### config.mk
export PLATFORM = asap7
export DESIGN_NAME = pipe_adder_flat
export DESIGN_NICKNAME = d
export VERILOG_FILES = /design/src/rtl/pipe_adder_if.sv /design/src/rtl/pipe_adder.sv /design/src/flat_wrapper.sv
export SDC_FILE = /design/constraint.sdc
export NUM_CORES = 1
export LEC_CHECK = 0
export BUFFER_PORTS_ARGS = -buffer_cell BUFx3_ASAP7_75t_R
export CAP_MARGIN = 25
export CORE_MARGIN = 1
export CORE_UTILIZATION = 50
export CORNER = TC
export DETAILED_ROUTE_END_ITERATION = 7
export GPL_ROUTABILITY_DRIVEN = 0
export PLACE_DENSITY = 0.71
export SYNTH_ARGS = -nofsm -noshare
export SYNTH_HDL_FRONTEND = slang
export SYNTH_SLANG_ARGS = --single-unit
### constraint.sdc
# times in ps, capacitances in fF
create_clock -name clk -period 767 [get_ports clk]
set_input_delay 191.75 -clock clk [delete_from_list [all_inputs] [get_ports clk]]
set_output_delay 191.75 -clock clk [all_outputs]
set_load 0.5 [all_outputs]
### src/rtl/pipe_adder_if.sv
// Operand/result bus for pipe_adder.
// Input side: in_valid/in_ready handshake carrying opr0, opr1, minus, plus flush.
// Output side: out_valid/out_ready handshake carrying result, ovf, zero.
// master drives operands and consumes results; slave is the adder.
interface pipe_adder_if #(
  parameter int unsigned WIDTH = 32
) ();

  logic             in_valid;
  logic             in_ready;
  logic [WIDTH-1:0] opr0;
  logic [WIDTH-1:0] opr1;
  logic             minus;
  logic             flush;
  logic             out_valid;
  logic             out_ready;
  logic [WIDTH:0]   result;
  logic             ovf;
  logic             zero;

  modport master (
    output in_valid, opr0, opr1, minus, flush, out_ready,
    input  in_ready, out_valid, result, ovf, zero
  );

  modport slave (
    input  in_valid, opr0, opr1, minus, flush, out_ready,
    output in_ready, out_valid, result, ovf, zero
  );

endinterface

### src/rtl/pipe_adder.sv
// Pipelined add/subtract unit, one CW = WIDTH/STAGES bit chunk per stage.
// Ports:
//   clk  - clock, rising edge
//   rst  - synchronous active-high reset
//   bus  - pipe_adder_if.slave: operands in, result/ovf/zero out, flush
// Subtract is opr0 + ~opr1 + 1. Chunk k is added in stage k; its carry and
// the operand bits not yet consumed are registered into stage k+1. The last
// stage's registers are the output registers, so latency is STAGES cycles.
// A single global stall (output valid but not taken) freezes every stage.
module pipe_adder #(
  parameter int unsigned WIDTH  = 32,
  parameter int unsigned STAGES = 4
) (
  input logic        clk,
  input logic        rst,
  pipe_adder_if.slave bus
);

  localparam int unsigned CW = WIDTH / STAGES;

  logic stall;
  logic accept;

  // Index k holds the inputs seen by stage k.
  logic [STAGES-1:0]            stg_v;
  logic [STAGES-1:0]            stg_m;
  logic [STAGES-1:0]            stg_c;
  logic [STAGES-1:0][WIDTH-1:0] stg_a;
  logic [STAGES-1:0][WIDTH-1:0] stg_b;
  logic [STAGES-1:0][WIDTH-1:0] stg_s;

  logic           out_valid_q;
  logic [WIDTH:0] result_q;
  logic           ovf_q;
  logic           zero_q;

  assign stall        = out_valid_q & ~bus.out_ready;
  assign bus.in_ready = ~stall & ~bus.flush;
  assign accept       = bus.in_valid & bus.in_ready;

  // Stage 0 is fed straight from the bus; b is pre-inverted for subtract and
  // the carry-in supplies the +1.
  assign stg_v[0] = accept;
  assign stg_m[0] = bus.minus;
  assign stg_c[0] = bus.minus;
  assign stg_a[0] = bus.opr0;
  assign stg_b[0] = bus.minus ? ~bus.opr1 : bus.opr1;
  assign stg_s[0] = '0;

  for (genvar k = 0; k < STAGES; k++) begin : g_stage
    logic [CW:0]      chunk_sum;
    logic [WIDTH-1:0] sum_d;

    assign chunk_sum = {1'b0, stg_a[k][k*CW +: CW]} + {1'b0, stg_b[k][k*CW +: CW]}
                     + {{CW{1'b0}}, stg_c[k]};

    always_comb begin
      sum_d                = stg_s[k];
      sum_d[k*CW +: CW]    = chunk_sum[CW-1:0];
    end

    if (k < STAGES - 1) begin : g_mid
      logic             v_q;
      logic             m_q;
      logic             c_q;
      logic [WIDTH-1:0] a_q;
      logic [WIDTH-1:0] b_q;
      logic [WIDTH-1:0] s_q;

      always_ff @(posedge clk) begin
        if (rst || bus.flush) begin
          v_q <= 1'b0;
        end else if (!stall) begin
          v_q <= stg_v[k];
        end
      end

      // Datapath is don't-care while invalid, so it carries no reset.
      always_ff @(posedge clk) begin
        if (!stall) begin
          m_q <= stg_m[k];
          c_q <= chunk_sum[CW];
          a_q <= stg_a[k];
          b_q <= stg_b[k];
          s_q <= sum_d;
        end
      end

      assign stg_v[k+1] = v_q;
      assign stg_m[k+1] = m_q;
      assign stg_c[k+1] = c_q;
      assign stg_a[k+1] = a_q;
      assign stg_b[k+1] = b_q;
      assign stg_s[k+1] = s_q;
    end else begin : g_last
      logic           a_msb;
      logic           b_msb;
      logic           s_msb;
      logic [WIDTH:0] result_d;
      logic           ovf_d;
      logic           zero_d;
      logic           unused_skew;

      assign a_msb = stg_a[k][WIDTH-1];
      assign b_msb = stg_b[k][WIDTH-1];
      assign s_msb = chunk_sum[CW-1];

      // For subtract the top bit is a borrow: set when there was no carry out.
      assign result_d = {chunk_sum[CW] ^ stg_m[k], sum_d};
      assign ovf_d    = (a_msb == b_msb) && (s_msb != a_msb);
      assign zero_d   = (sum_d == '0);

      // Lower chunks of the skewed operands are already consumed here.
      assign unused_skew = ^{stg_a[k], stg_b[k]};

      always_ff @(posedge clk) begin
        if (rst) begin
          out_valid_q <= 1'b0;
          result_q    <= '0;
          ovf_q       <= 1'b0;
          zero_q      <= 1'b0;
        end else begin
          if (bus.flush) begin
            out_valid_q <= 1'b0;
          end else if (!stall) begin
            out_valid_q <= stg_v[k];
          end
          if (!stall) begin
            result_q <= result_d;
            ovf_q    <= ovf_d;
            zero_q   <= zero_d;
          end
        end
      end
    end
  end

  assign bus.out_valid = out_valid_q;
  assign bus.result    = result_q;
  assign bus.ovf       = ovf_q;
  assign bus.zero      = zero_q;

endmodule

### src/flat_wrapper.sv
// flat-port wrapper written by rule: the top's interface ports become plain ports
module pipe_adder_flat 
#(
  parameter int unsigned WIDTH  = 32,
  parameter int unsigned STAGES = 4
)
  (clk, rst, bus_in_valid, bus_opr0, bus_opr1, bus_minus, bus_flush, bus_out_ready, bus_in_ready, bus_out_valid, bus_result, bus_ovf, bus_zero);
  pipe_adder_if #(.WIDTH(WIDTH)) bus_i ();
  input logic clk;
  input logic rst;
  input wire logic [$bits(bus_i.in_valid)-1:0] bus_in_valid;
  input wire logic [$bits(bus_i.opr0)-1:0] bus_opr0;
  input wire logic [$bits(bus_i.opr1)-1:0] bus_opr1;
  input wire logic [$bits(bus_i.minus)-1:0] bus_minus;
  input wire logic [$bits(bus_i.flush)-1:0] bus_flush;
  input wire logic [$bits(bus_i.out_ready)-1:0] bus_out_ready;
  output wire logic [$bits(bus_i.in_ready)-1:0] bus_in_ready;
  output wire logic [$bits(bus_i.out_valid)-1:0] bus_out_valid;
  output wire logic [$bits(bus_i.result)-1:0] bus_result;
  output wire logic [$bits(bus_i.ovf)-1:0] bus_ovf;
  output wire logic [$bits(bus_i.zero)-1:0] bus_zero;
  assign bus_i.in_valid = bus_in_valid;
  assign bus_i.opr0 = bus_opr0;
  assign bus_i.opr1 = bus_opr1;
  assign bus_i.minus = bus_minus;
  assign bus_i.flush = bus_flush;
  assign bus_i.out_ready = bus_out_ready;
  assign bus_in_ready = bus_i.in_ready;
  assign bus_out_valid = bus_i.out_valid;
  assign bus_result = bus_i.result;
  assign bus_ovf = bus_i.ovf;
  assign bus_zero = bus_i.zero;
  pipe_adder #(.WIDTH(WIDTH), .STAGES(STAGES)) u_core (.clk(clk), .rst(rst), .bus(bus_i));
endmodule
==> key figures, run 1 <==
Worst setup path
  – R2r worst-path depth: 12
  – CP max FO: 25
  – Worst Setup Start Kind: primary input
  – Crit path DAT: 334 ps
  – Crit path capture type: output port
  – Critical path class: primary input to output port
  – Worst path required time: 575 ps

STA
  – Final Setup Violations: 0
  – Final Hold Fails: 0
  – Final Max Slew Viols: 0
  – Slew headroom: 41.3%
  – Crit share post-route: 68.5%
  – Minimum clock period: 526 ps
  – Clock skew: 6.23 ps
  – Hold_ws: 47.1 ps
  – Slew @ Worst Pin: 188 ps
  – Setup TNS: 0 ps
  – RSZ-0062 raised after global routing: no
  – FMAX: 1900 MHz

Pwr
  – Clock power share: 32.1%
  – Internal: 605 uW
  – Logic pwr share: 19.2%
  – Worst VDD drop: 2.02 mV
  – Sw power: 212 uW
  – Leak: 123 nW
  – Net Sw Frac: 25.9%
  – PwrDens: 5720 nW/um^2
  – Sequential power share: 48.7%

Run
  – Max cap viols: 0

CTS
  – Cts repair resizes: 0
  – CTS Buf Count: 17
  – Clock root cell: BUFx4
  – Setup Buffers After CTS: 0
  – Clk buf depth: 2
  – CTS Hold Buffers Added: 0
  – CTS sink cnt: 189
  – CTS H-tree lvls: 4
  – CTS tree: built
  – Clock-pin slew on the worst setup and hold paths: 19 ps
  – Clock latency on the worst-skew pair: 85 ps

Yosys
  – Top post-synthesis cells by area: DFFHQNx1, AOI21x1, AND2x2, AO21x1, XOR2x2
  – Synth Warn #: 1
  – Post-Syn Area: 126 um^2
  – Mapped Nets: 970
  – Mapped Cells: 890
  – Share of the synthesized area in the top cell type: 43.8%
  – Cell variety after synth: 30
  – Seq/Total Area, Yosys: 43.8%
  – Syn Area/Cell: 0.141 um^2
  – Register bit total from synthesis: 189
  – Largest area contributor in the netlist: DFFHQNx1

Floorplanning
  – DIE AREA: 319 um^2
  – Core area: 248 um^2
  – Top-level I/O count: 107
  – Die width: 17.9 um
  – Row Count: 58
  – Vert. Die Dim: 17.9 um
  – Effective utilization at floorplan: 50.8%

Finish
  – P&R area growth vs syn: 13.4%
  – Final cell count without fillers: 1100
  – Multi-input logic area: 63.9 um^2
  – Antenna Cells: 0
  – Final #Nets: 1051
  – Register Area: 55.1 um^2
  – Share of layout cells above drive strength 1: 42.3%
  – Fill count: 1251

Min path
  – Worst hold path type: register to register
  – Hold Path Depth: 1

Placed design
  – PortBufs: 106
  – DP Wirelength: 1330 um
  – Placed insts: 1067

Global routing
  – Largest net degree at the start of global routing: 160
  – First-pass GRT wire length: 3130 um
  – GR Overflow Total: 0
  – Vias in the first global route: 6694
  – All-Layer GR Usage: 7.32%

Drt
  – Initial DRC count: 182
  – Total Wirelength: 1870 um
  – First-pass DRT Iterations: 3
  – # DRC: 0
  – ANT nets after route: 0
  – Via total after detailed routing: 7151
  – DR WL/cell: 1.70 um
  – Via-per-instance ratio: 6.50

Status
  – Status: finished, final reports clean
==> synthesized netlist by cell type (all sizes together) <==
library cell	n
AOI211	1
MAJ	25
OR2	10
OAI21	1
FA	10
NOR3	2
NOR2	69
INV	71
OA33	1
OA211	46
OA21	27
XNOR2	34
AO211	1
XOR2	40
OA22	5
OR3	4
DFFHQN	189
AND2	83
AO21	76
NAND2	56
AO32	1
AND5	3
AND4	5
AOI21	75
OA221	4
AND3	1
BUF	50
==> placed cells by master (no fill, tap or decap), drive strengths merged <==
master and count:
XOR2 40, AO32 1, AO211 1, DFFHQN 189, NAND2 56, NOR2 69, MAJ 25, OA22 5
AND3 1, OA211 46, BUF 135, OAI21 1, OA21 27, NOR3 2, AO21 76, AND2 83
FA 10, OR2 10, XNOR2 34, OA221 4, OA33 1, AOI211 1, OR3 4, AND5 3
INV 76, AOI21 75, CKINVDC 4, AND4 5
==> sequential cells by signal, summed over array words and instances (netlist names) <==
name / count
u_core.bus.zero: 1
u_core.g_stage.g_mid.a_q: 48
u_core.bus.ovf: 1
u_core.g_stage.g_mid.b_q: 48
u_core.g_stage.g_mid.s_q: 48
u_core.g_stage.g_mid.c_q: 3
u_core.g_stage.g_mid.v_q: 3
u_core.g_stage.g_mid.m_q: 3
u_core.bus.result: 33
u_core.bus.out_valid: 1
==> final cells by class <==
class	count	area share (%)
sequential	189	38.6
clock buffer	23	3.55
tap	116	2.37
inverter	71	2.18
clock inverter	9	1.30
timing repair buffer	112	7.23
multi-input combinational	580	44.8
==> through the flow <==
step	utilization (%)	worst slack, ps	total power [mW]	area, um^2
final	57.6	241	0.816	143
after global routing	57.6	230	0.840	143
after CTS	57.4	238	0.822	142
after detailed placement	54.6	234	0.565	135
after global placement	54.6	237	0.564	135
after floorplan	-	184	0.526	126
==> critical path, cell delays in order <==
cell	delay, ps
BUFx3	15
NOR2x1	74
NOR2x1	27
BUFx3	24
==> layer usage <==
| layer | vias up | routed length (um) | part of all wire (%) | track usage (%) |
|---|---|---|---|---|
| M4 | 67 | 118 | 6.3 | 2.41 |
| M3 | 247 | 787 | 42 | 12.2 |
| M7 | - | 0 | 0 | 0 |
| M2 | 3786 | 903 | 48 | 19.3 |
| M6 | 0 | 0 | 0 | 0 |
| M1 | 3051 | - | - | - |
| M5 | 0 | 65 | 3.5 | 2.50 |
==> power groups by stage <==
stage                     logic [mW]  clock network, mW  registers, mW
after floorplan                0.124                  0          0.401
after global placement         0.156                  0          0.407
after detailed placement       0.158                  0          0.407
after CTS                      0.158              0.266          0.398
after global routing           0.166              0.274          0.400
final                          0.157              0.262          0.397
==> cells by family (layout without fill, tap and decap cells) <==
logic type | Yosys count | in the layout | share of synthesized area (%)
compound gates | 238 | 238 | 20.6
xor+xnor | 74 | 74 | 9.48
fa+ha+maj | 35 | 35 | 4.23
buf+inv | 121 | 215 | 5.43
flops | 189 | 189 | 43.8
simple gates | 233 | 233 | 16.4
==> worst paths after layout <==
path / start / to / slack (ps)
setup / recovery: bus_out_ready / bus_in_ready / 241
setup reg to reg: u_core.g_stage[0].g_mid.c_q$_DFFE_PN_ / u_core.g_stage[1].g_mid.c_q$_DFFE_PN_ / 372
hold / removal: u_core.g_stage[1].g_mid.b_q[28]$_DFFE_PN_ / u_core.g_stage[2].g_mid.b_q[28]$_DFFE_PN_ / 47
hold reg to reg: u_core.g_stage[1].g_mid.b_q[28]$_DFFE_PN_ / u_core.g_stage[2].g_mid.b_q[28]$_DFFE_PN_ / 47
(Power assumes the default switching activity.)
==> run 2, diff against run 1 <==
--- a/config.mk
+++ b/config.mk
@@ -12,7 +12,7 @@
 export CORNER = TC
 export DETAILED_ROUTE_END_ITERATION = 7
 export GPL_ROUTABILITY_DRIVEN = 0
-export PLACE_DENSITY = 0.71
+export PLACE_DENSITY = 0.74
 export SYNTH_ARGS = -nofsm -noshare
 export SYNTH_HDL_FRONTEND = slang
 export SYNTH_SLANG_ARGS = --single-unit
==> constraint.sdc (replaced) <==
# times in ps, capacitances in fF
create_clock -name clk -period 480 [get_ports clk]
set_input_delay 120 -clock clk [delete_from_list [all_inputs] [get_ports clk]]
set_output_delay 120 -clock clk [all_outputs]
set_load 0.5 [all_outputs]
==> key figures, run 2 (synthesized netlist as in run 1, its figures left out) <==
CTS
  – Clock-pin slew on the worst setup and hold paths: 19 ps (about the same)
  – CTS tree: built
  – CTS H-tree lvls: 4 (unchanged)
  – CTS Buf Count: 17 (unchanged)
  – Cts repair resizes: 0 (unchanged)
  – Clk buf depth: 2 (unchanged)
  – Clock latency on the worst-skew pair: 89 ps (+3 ps)
  – Setup Buffers After CTS: 0 (unchanged)
  – Clock root cell: BUFx4
  – CTS Hold Buffers Added: 0 (unchanged)
  – CTS sink cnt: 189 (unchanged)

Drt
  – First-pass DRT Iterations: 3 (unchanged)
  – Via total after detailed routing: 7125 (-0.36%)
  – Initial DRC count: 194 (+6.6%)
  – Via-per-instance ratio: 6.47 (-0.45%)
  – DR WL/cell: 1.67 um (-2.0%)
  – # DRC: 0 (unchanged)
  – Total Wirelength: 1840 um (-1.9%)
  – ANT nets after route: 0 (unchanged)

Finish
  – Final #Nets: 1052 (+0.095%)
  – Fill count: 1270 (+1.5%)
  – P&R area growth vs syn: 12.8%
  – Share of layout cells above drive strength 1: 42.3% (+0.059 points)
  – Most common cell after layout, fill and taps aside: DFFHQNx1
  – Largest regs: u_core.g_stage.g_mid.a_q (48), u_core.g_stage.g_mid.b_q (48), u_core.g_stage.g_mid.s_q (48)
  – Register Area: 55.1 um^2 (unchanged)
  – Antenna Cells: 0 (unchanged)
  – Most frequent cells in the layout: DFFHQNx1, BUFx3, AND2x2, AO21x1, AOI21x1
  – Multi-input logic area: 63.9 um^2 (unchanged)

Floorplanning
  – Row Count: 58 (unchanged)
  – Core area: 248 um^2 (unchanged)
  – DIE AREA: 319 um^2 (unchanged)
  – Die width: 17.9 um (unchanged)
  – Effective utilization at floorplan: 50.8% (unchanged)
  – Top-level I/O count: 107 (unchanged)
  – Vert. Die Dim: 17.9 um (unchanged)

Worst setup path
  – CP max FO: 2 (-92%)
  – R2R Setup Slk: 89 ps (-283 ps)
  – Critical path class: register to register
  – R2r worst-path depth: 12 (unchanged)
  – Crit path capture type: register
  – Worst Setup Start Kind: register
  – Crit path DAT: 462 ps (+128 ps)
  – Worst path required time: 551 ps (-24 ps)

STA
  – Slew @ Worst Pin: 228 ps (+40.2 ps)
  – FMAX: 2560 MHz
  – Slew headroom: 28.7% (-13 points)
  – Clock skew: 8.88 ps (+2.65 ps)
  – Hold_ws: 45.7 ps (-1.33 ps)
  – Final Max Slew Viols: 0 (unchanged)
  – Final Setup Violations: 0 (unchanged)
  – Minimum clock period: 391 ps
  – Final Hold Fails: 0 (unchanged)
  – Setup TNS: 0 ps (unchanged)
  – Crit share post-route: 81.4%
  – RSZ-0062 raised after global routing: no

Global routing
  – GR Overflow Total: 0 (unchanged)
  – First-pass GRT wire length: 3090 um (-1.3%)
  – Largest net degree at the start of global routing: 101 (-37%)
  – Vias in the first global route: 6565 (-1.9%)
  – All-Layer GR Usage: 7.23% (-0.093 points)

Pwr
  – Leak: 122 nW (-0.89%)
  – PwrDens: 9080 nW/um^2 (+59%)
  – Worst VDD drop: 2.93 mV (+45%)

Run
  – Max cap viols: 0 (unchanged)

Status
  – Status: finished, final reports clean

Placed design
  – DP Wirelength: 1330 um (about the same)
  – PortBufs: 106 (unchanged)

Min path
  – Hold Path Depth: 1 (unchanged)
  – Worst hold path type: register to register
run 2: worst paths after layout:
check                                                         startpoint                                  endpoint
worst min-delay path            u_core.g_stage[1].g_mid.s_q[4]$_DFFE_PN_  u_core.g_stage[2].g_mid.s_q[4]$_DFFE_PN_
worst max register to register     u_core.g_stage[0].g_mid.c_q$_DFFE_PN_     u_core.g_stage[1].g_mid.c_q$_DFFE_PN_
worst max-delay path               u_core.g_stage[0].g_mid.c_q$_DFFE_PN_     u_core.g_stage[1].g_mid.c_q$_DFFE_PN_
worst min register to register  u_core.g_stage[1].g_mid.s_q[4]$_DFFE_PN_  u_core.g_stage[2].g_mid.s_q[4]$_DFFE_PN_
run 2: routing by layer:
metal  track usage, %  up-vias  wire [um]
M1                  -     3054          -
M2               19.0     3741        881
M3               12.1      255        762
M4               2.30       75        121
M5               2.58        0         74
M6                  0        0          0
M7                  0        -          0
run 2: where the power goes:
| part | internal [mW] | switching [mW] |
|---|---|---|
| logic | 0.160 | 0.0907 |
| registers | 0.572 | 0.0622 |
| clock network | 0.228 | 0.176 |
run 2: area by class of cell:
type,instances,area share [%]
Inverter,71,2.19
Multi-Input combinational cell,580,45.0
Sequential cell,189,38.8
Clock buffer,25,3.57
Clock inverter,7,0.801
Timing Repair Buffer,113,7.21
Tap cell,116,2.38
run 2: worst max-delay path, stage by stage (launching register included):
cell      delay [ps]
DFFHQNx1          58
INVx1             18
FAx1              32
MAJx2             40
MAJx2             29
INVx1             12
FAx1              26
MAJx2             36
MAJx2             31
MAJx2             29
MAJx2             28
NAND2x1           10
OA21x2            26
run 2: through the flow:
stage                     area, um^2  power [mW]  util, %  worst slack [ps]  instances
after floorplan                  126       0.841        -              4.66        890
after global placement           136       0.900     54.8              33.2       1069
after detailed placement         136       0.903     54.8              29.9       1069
after CTS                        142        1.30     57.3              88.2       1101
after global routing             142        1.33     57.3              74.4       1101
final                            142        1.29     57.3              89.4       1101
==> run 3, diff against run 2 <==
--- a/config.mk
+++ b/config.mk
@@ -12,7 +12,7 @@
 export CORNER = TC
 export DETAILED_ROUTE_END_ITERATION = 7
 export GPL_ROUTABILITY_DRIVEN = 0
-export PLACE_DENSITY = 0.74
+export PLACE_DENSITY = 0.71
 export SYNTH_ARGS = -nofsm -noshare
 export SYNTH_HDL_FRONTEND = slang
 export SYNTH_SLANG_ARGS = --single-unit
==> constraint.sdc (replaced) <==
# times in ps, capacitances in fF
create_clock -name clk -period 370 [get_ports clk]
set_input_delay 92.5 -clock clk [delete_from_list [all_inputs] [get_ports clk]]
set_output_delay 92.5 -clock clk [all_outputs]
set_load 0.5 [all_outputs]
==> key figures, run 3 (synthesized netlist as in run 1, its figures left out) <==
Floorplanning
  – Row Count: 58 (unchanged)
  – Core area: 248 um^2 (unchanged)
  – Effective utilization at floorplan: 50.8% (unchanged)
  – Vert. Die Dim: 17.9 um (unchanged)
  – DIE AREA: 319 um^2 (unchanged)
  – Die width: 17.9 um (unchanged)
  – Top-level I/O count: 107 (unchanged)

Finish
  – Largest regs: u_core.g_stage.g_mid.a_q (48), u_core.g_stage.g_mid.b_q (48), u_core.g_stage.g_mid.s_q (48)
  – Multi-input logic area: 63.9 um^2 (unchanged)
  – Final cell count without fillers: 1133 (+2.9%)
  – Final #Nets: 1084 (+3.0%)
  – Most common cell after layout, fill and taps aside: DFFHQNx1
  – Register Area: 55.1 um^2 (unchanged)
  – Share of layout cells above drive strength 1: 44.8% (+2.5 points)
  – Most frequent cells in the layout: DFFHQNx1, BUFx3, AND2x2, AO21x1, AOI21x1
  – Fill count: 1273 (+0.24%)
  – P&R area growth vs syn: 15.1%
  – Antenna Cells: 0 (unchanged)

STA
  – Clock skew: 5.98 ps (-2.90 ps)
  – Slew headroom: 27.6% (-1.1 points)
  – Slew @ Worst Pin: 232 ps (+3.59 ps)
  – Final Hold Fails: 0 (unchanged)
  – Post-route setup slack: 2.31 ps (-87.1 ps)
  – Minimum clock period: 368 ps (-22.9 ps)
  – Final Setup Violations: 0 (unchanged)
  – Crit share post-route: 99.4% (+18 points)
  – RSZ-0062 raised after global routing: yes
  – Final Max Slew Viols: 0 (unchanged)
  – FMAX: 2720 MHz (+6.2%)
  – Hold_ws: 24.8 ps (-20.9 ps)

Global routing
  – Largest net degree at the start of global routing: 97 (-4.0%)
  – GR Overflow Total: 0 (unchanged)
  – Vias in the first global route: 6713 (+2.3%)
  – All-Layer GR Usage: 7.40% (+0.17 points)
  – First-pass GRT wire length: 3170 um (+2.6%)

Pwr
  – Worst VDD drop: 4.75 mV (+62%)
  – Sequential power share: 49.7% (+0.5 points)
  – Total power: 1.65 mW (+28%)
  – PwrDens: 11400 nW/um^2 (+26%)
  – Logic pwr share: 20.7% (+1.3 points)
  – Sw power: 442 uW (+35%)
  – Leak: 125 nW (+2.6%)
  – Net Sw Frac: 26.7% (+1.2 points)
  – Clock power share: 29.5% (-1.8 points)
  – Internal: 1.21 mW (+26%)

CTS
  – CTS Hold Buffers Added: 0 (unchanged)
  – Clk buf depth: 2 (unchanged)
  – CTS H-tree lvls: 4 (unchanged)
  – Clock-pin slew on the worst setup and hold paths: 19 ps (about the same)
  – Clock latency on the worst-skew pair: 86 ps (-3 ps)
  – CTS Buf Count: 17 (unchanged)
  – Clock root cell: BUFx4
  – CTS sink cnt: 189 (unchanged)
  – CTS tree: built

Min path
  – Worst hold path type: primary input to register
  – Worst hold path startpoint: bus_opr0[24]
  – Hold Path Depth: 2 (+1)
  – Hold path endpoint: u_core.g_stage[0].g_mid.a_q[24]$_DFFE_PN_

Status
  – Status: finished, final reports clean

Worst setup path
  – R2r worst-path depth: 12 (unchanged)
  – CP max FO: 2 (unchanged)
  – Worst Setup Start Kind: register
  – Worst flop-to-flop path startpoint: u_core.g_stage[1].g_mid.a_q[16]$_DFFE_PN_
  – R2R Setup Slk: 2 ps (-87 ps)
  – Crit path capture type: register
  – Worst path required time: 440 ps (-111 ps)
  – Crit path DAT: 438 ps (-24 ps)
  – Critical path class: register to register
  – CP startpoint: u_core.g_stage[1].g_mid.a_q[16]$_DFFE_PN_
  – R2R Path End: u_core.g_stage[2].g_mid.c_q$_DFFE_PN_

Drt
  – Initial DRC count: 197 (+1.5%)
  – First-pass DRT Iterations: 4 (+1)
  – # DRC: 0 (unchanged)
  – Total Wirelength: 1890 um (+2.9%)
  – DR WL/cell: 1.67 um (about the same)
  – Via-per-instance ratio: 6.41 (-0.91%)
  – ANT nets after route: 0 (unchanged)
  – Via total after detailed routing: 7265 (+2.0%)

Placed design
  – PortBufs: 106 (unchanged)
  – Pre-CTS setup slack: -48.3 ps (-78.1 ps)
  – DP Wirelength: 1390 um (+4.5%)
  – Placed insts: 1098 (+2.7%)

Run
  – Max cap viols: 0 (unchanged)
run 3: cell count changes in the layout (fill, tap and decap cells not counted), sizes merged:
| cell | change |
|---|---|
| BUF | +28 |
| CKINVDC | +2 |
| INV | +2 |
run 3: how the worst max path moves through the flow:
| stage | end | slack (ps) | cells after the start |
|---|---|---|---|
| CTS | u_core.g_stage[2].g_mid.c_q$_DFFE_PN_ | 0.9 | 12 |
| global placement | u_core.g_stage[0].g_mid.s_q[7]$_DFFE_PN_ | -41 | 12 |
| global route | u_core.g_stage[2].g_mid.c_q$_DFFE_PN_ | -8 | 12 |
| finish | u_core.g_stage[2].g_mid.c_q$_DFFE_PN_ | 2 | 12 |
| floorplan | u_core.g_stage[0].g_mid.s_q[7]$_DFFE_PN_ | -67 | 13 |
| detailed placement | u_core.g_stage[0].g_mid.s_q[7]$_DFFE_PN_ | -48 | 12 |
run 3: per-layer routing:
layer  vias to the layer above  routed length [um]  GRT usage, %  part of all wire (%)
M7                           -                   0             0                     0
M6                           0                   0             0                     0
M5                           0                  62          2.32                   3.3
M4                          58                 123          2.39                   6.5
M3                         241                 786          12.3                    42
M2                        3849                 920          19.8                    49
M1                        3117                   -             -                     -
run 3: stage by stage:
stage	cell area, um^2	utilization, %	TNS [ps]
finish	145	58.4	0
global route	145	58.4	-14.6
CTS	145	58.3	0
detailed placement	138	55.8	-87.9
global placement	138	55.8	-67.1
floorplan	126	-	-126
run 3: worst max-delay path, cell delays in order (launching register included):
cell      delay, ps
DFFHQNx1         54
INVx2            16
FAx1             24
MAJx2            35
MAJx2            29
INVx2            10
FAx1             23
MAJx2            38
MAJx2            30
MAJx2            29
MAJx2            28
NAND2x1          11
OA21x2           26
run 3: layout make-up:
type | instances | share of cell area (%)
Sequential cell | 189 | 38.1
Timing Repair Buffer | 145 | 9.00
Clock inverter | 11 | 1.39
Multi-Input combinational cell | 580 | 44.1
Tap cell | 116 | 2.34
Clock buffer | 21 | 2.87
Inverter | 71 | 2.22
run 3: timing repair:
item                       in CTS  in global routing
pin swaps                       2                  6
gates resized for setup         1                  5
setup endpoints to repair       1                  4
setup buffers                   1                  2
gates cloned                    0                  0
run 3: power groups by stage:
| stage | logic [mW] | registers, mW | clock network [mW] |
|---|---|---|---|
| floorplan | 0.260 | 0.831 | 0 |
| global placement | 0.340 | 0.843 | 0 |
| finish | 0.343 | 0.822 | 0.489 |
| CTS | 0.344 | 0.823 | 0.494 |
| global route | 0.362 | 0.829 | 0.511 |
| detailed placement | 0.342 | 0.843 | 0 |
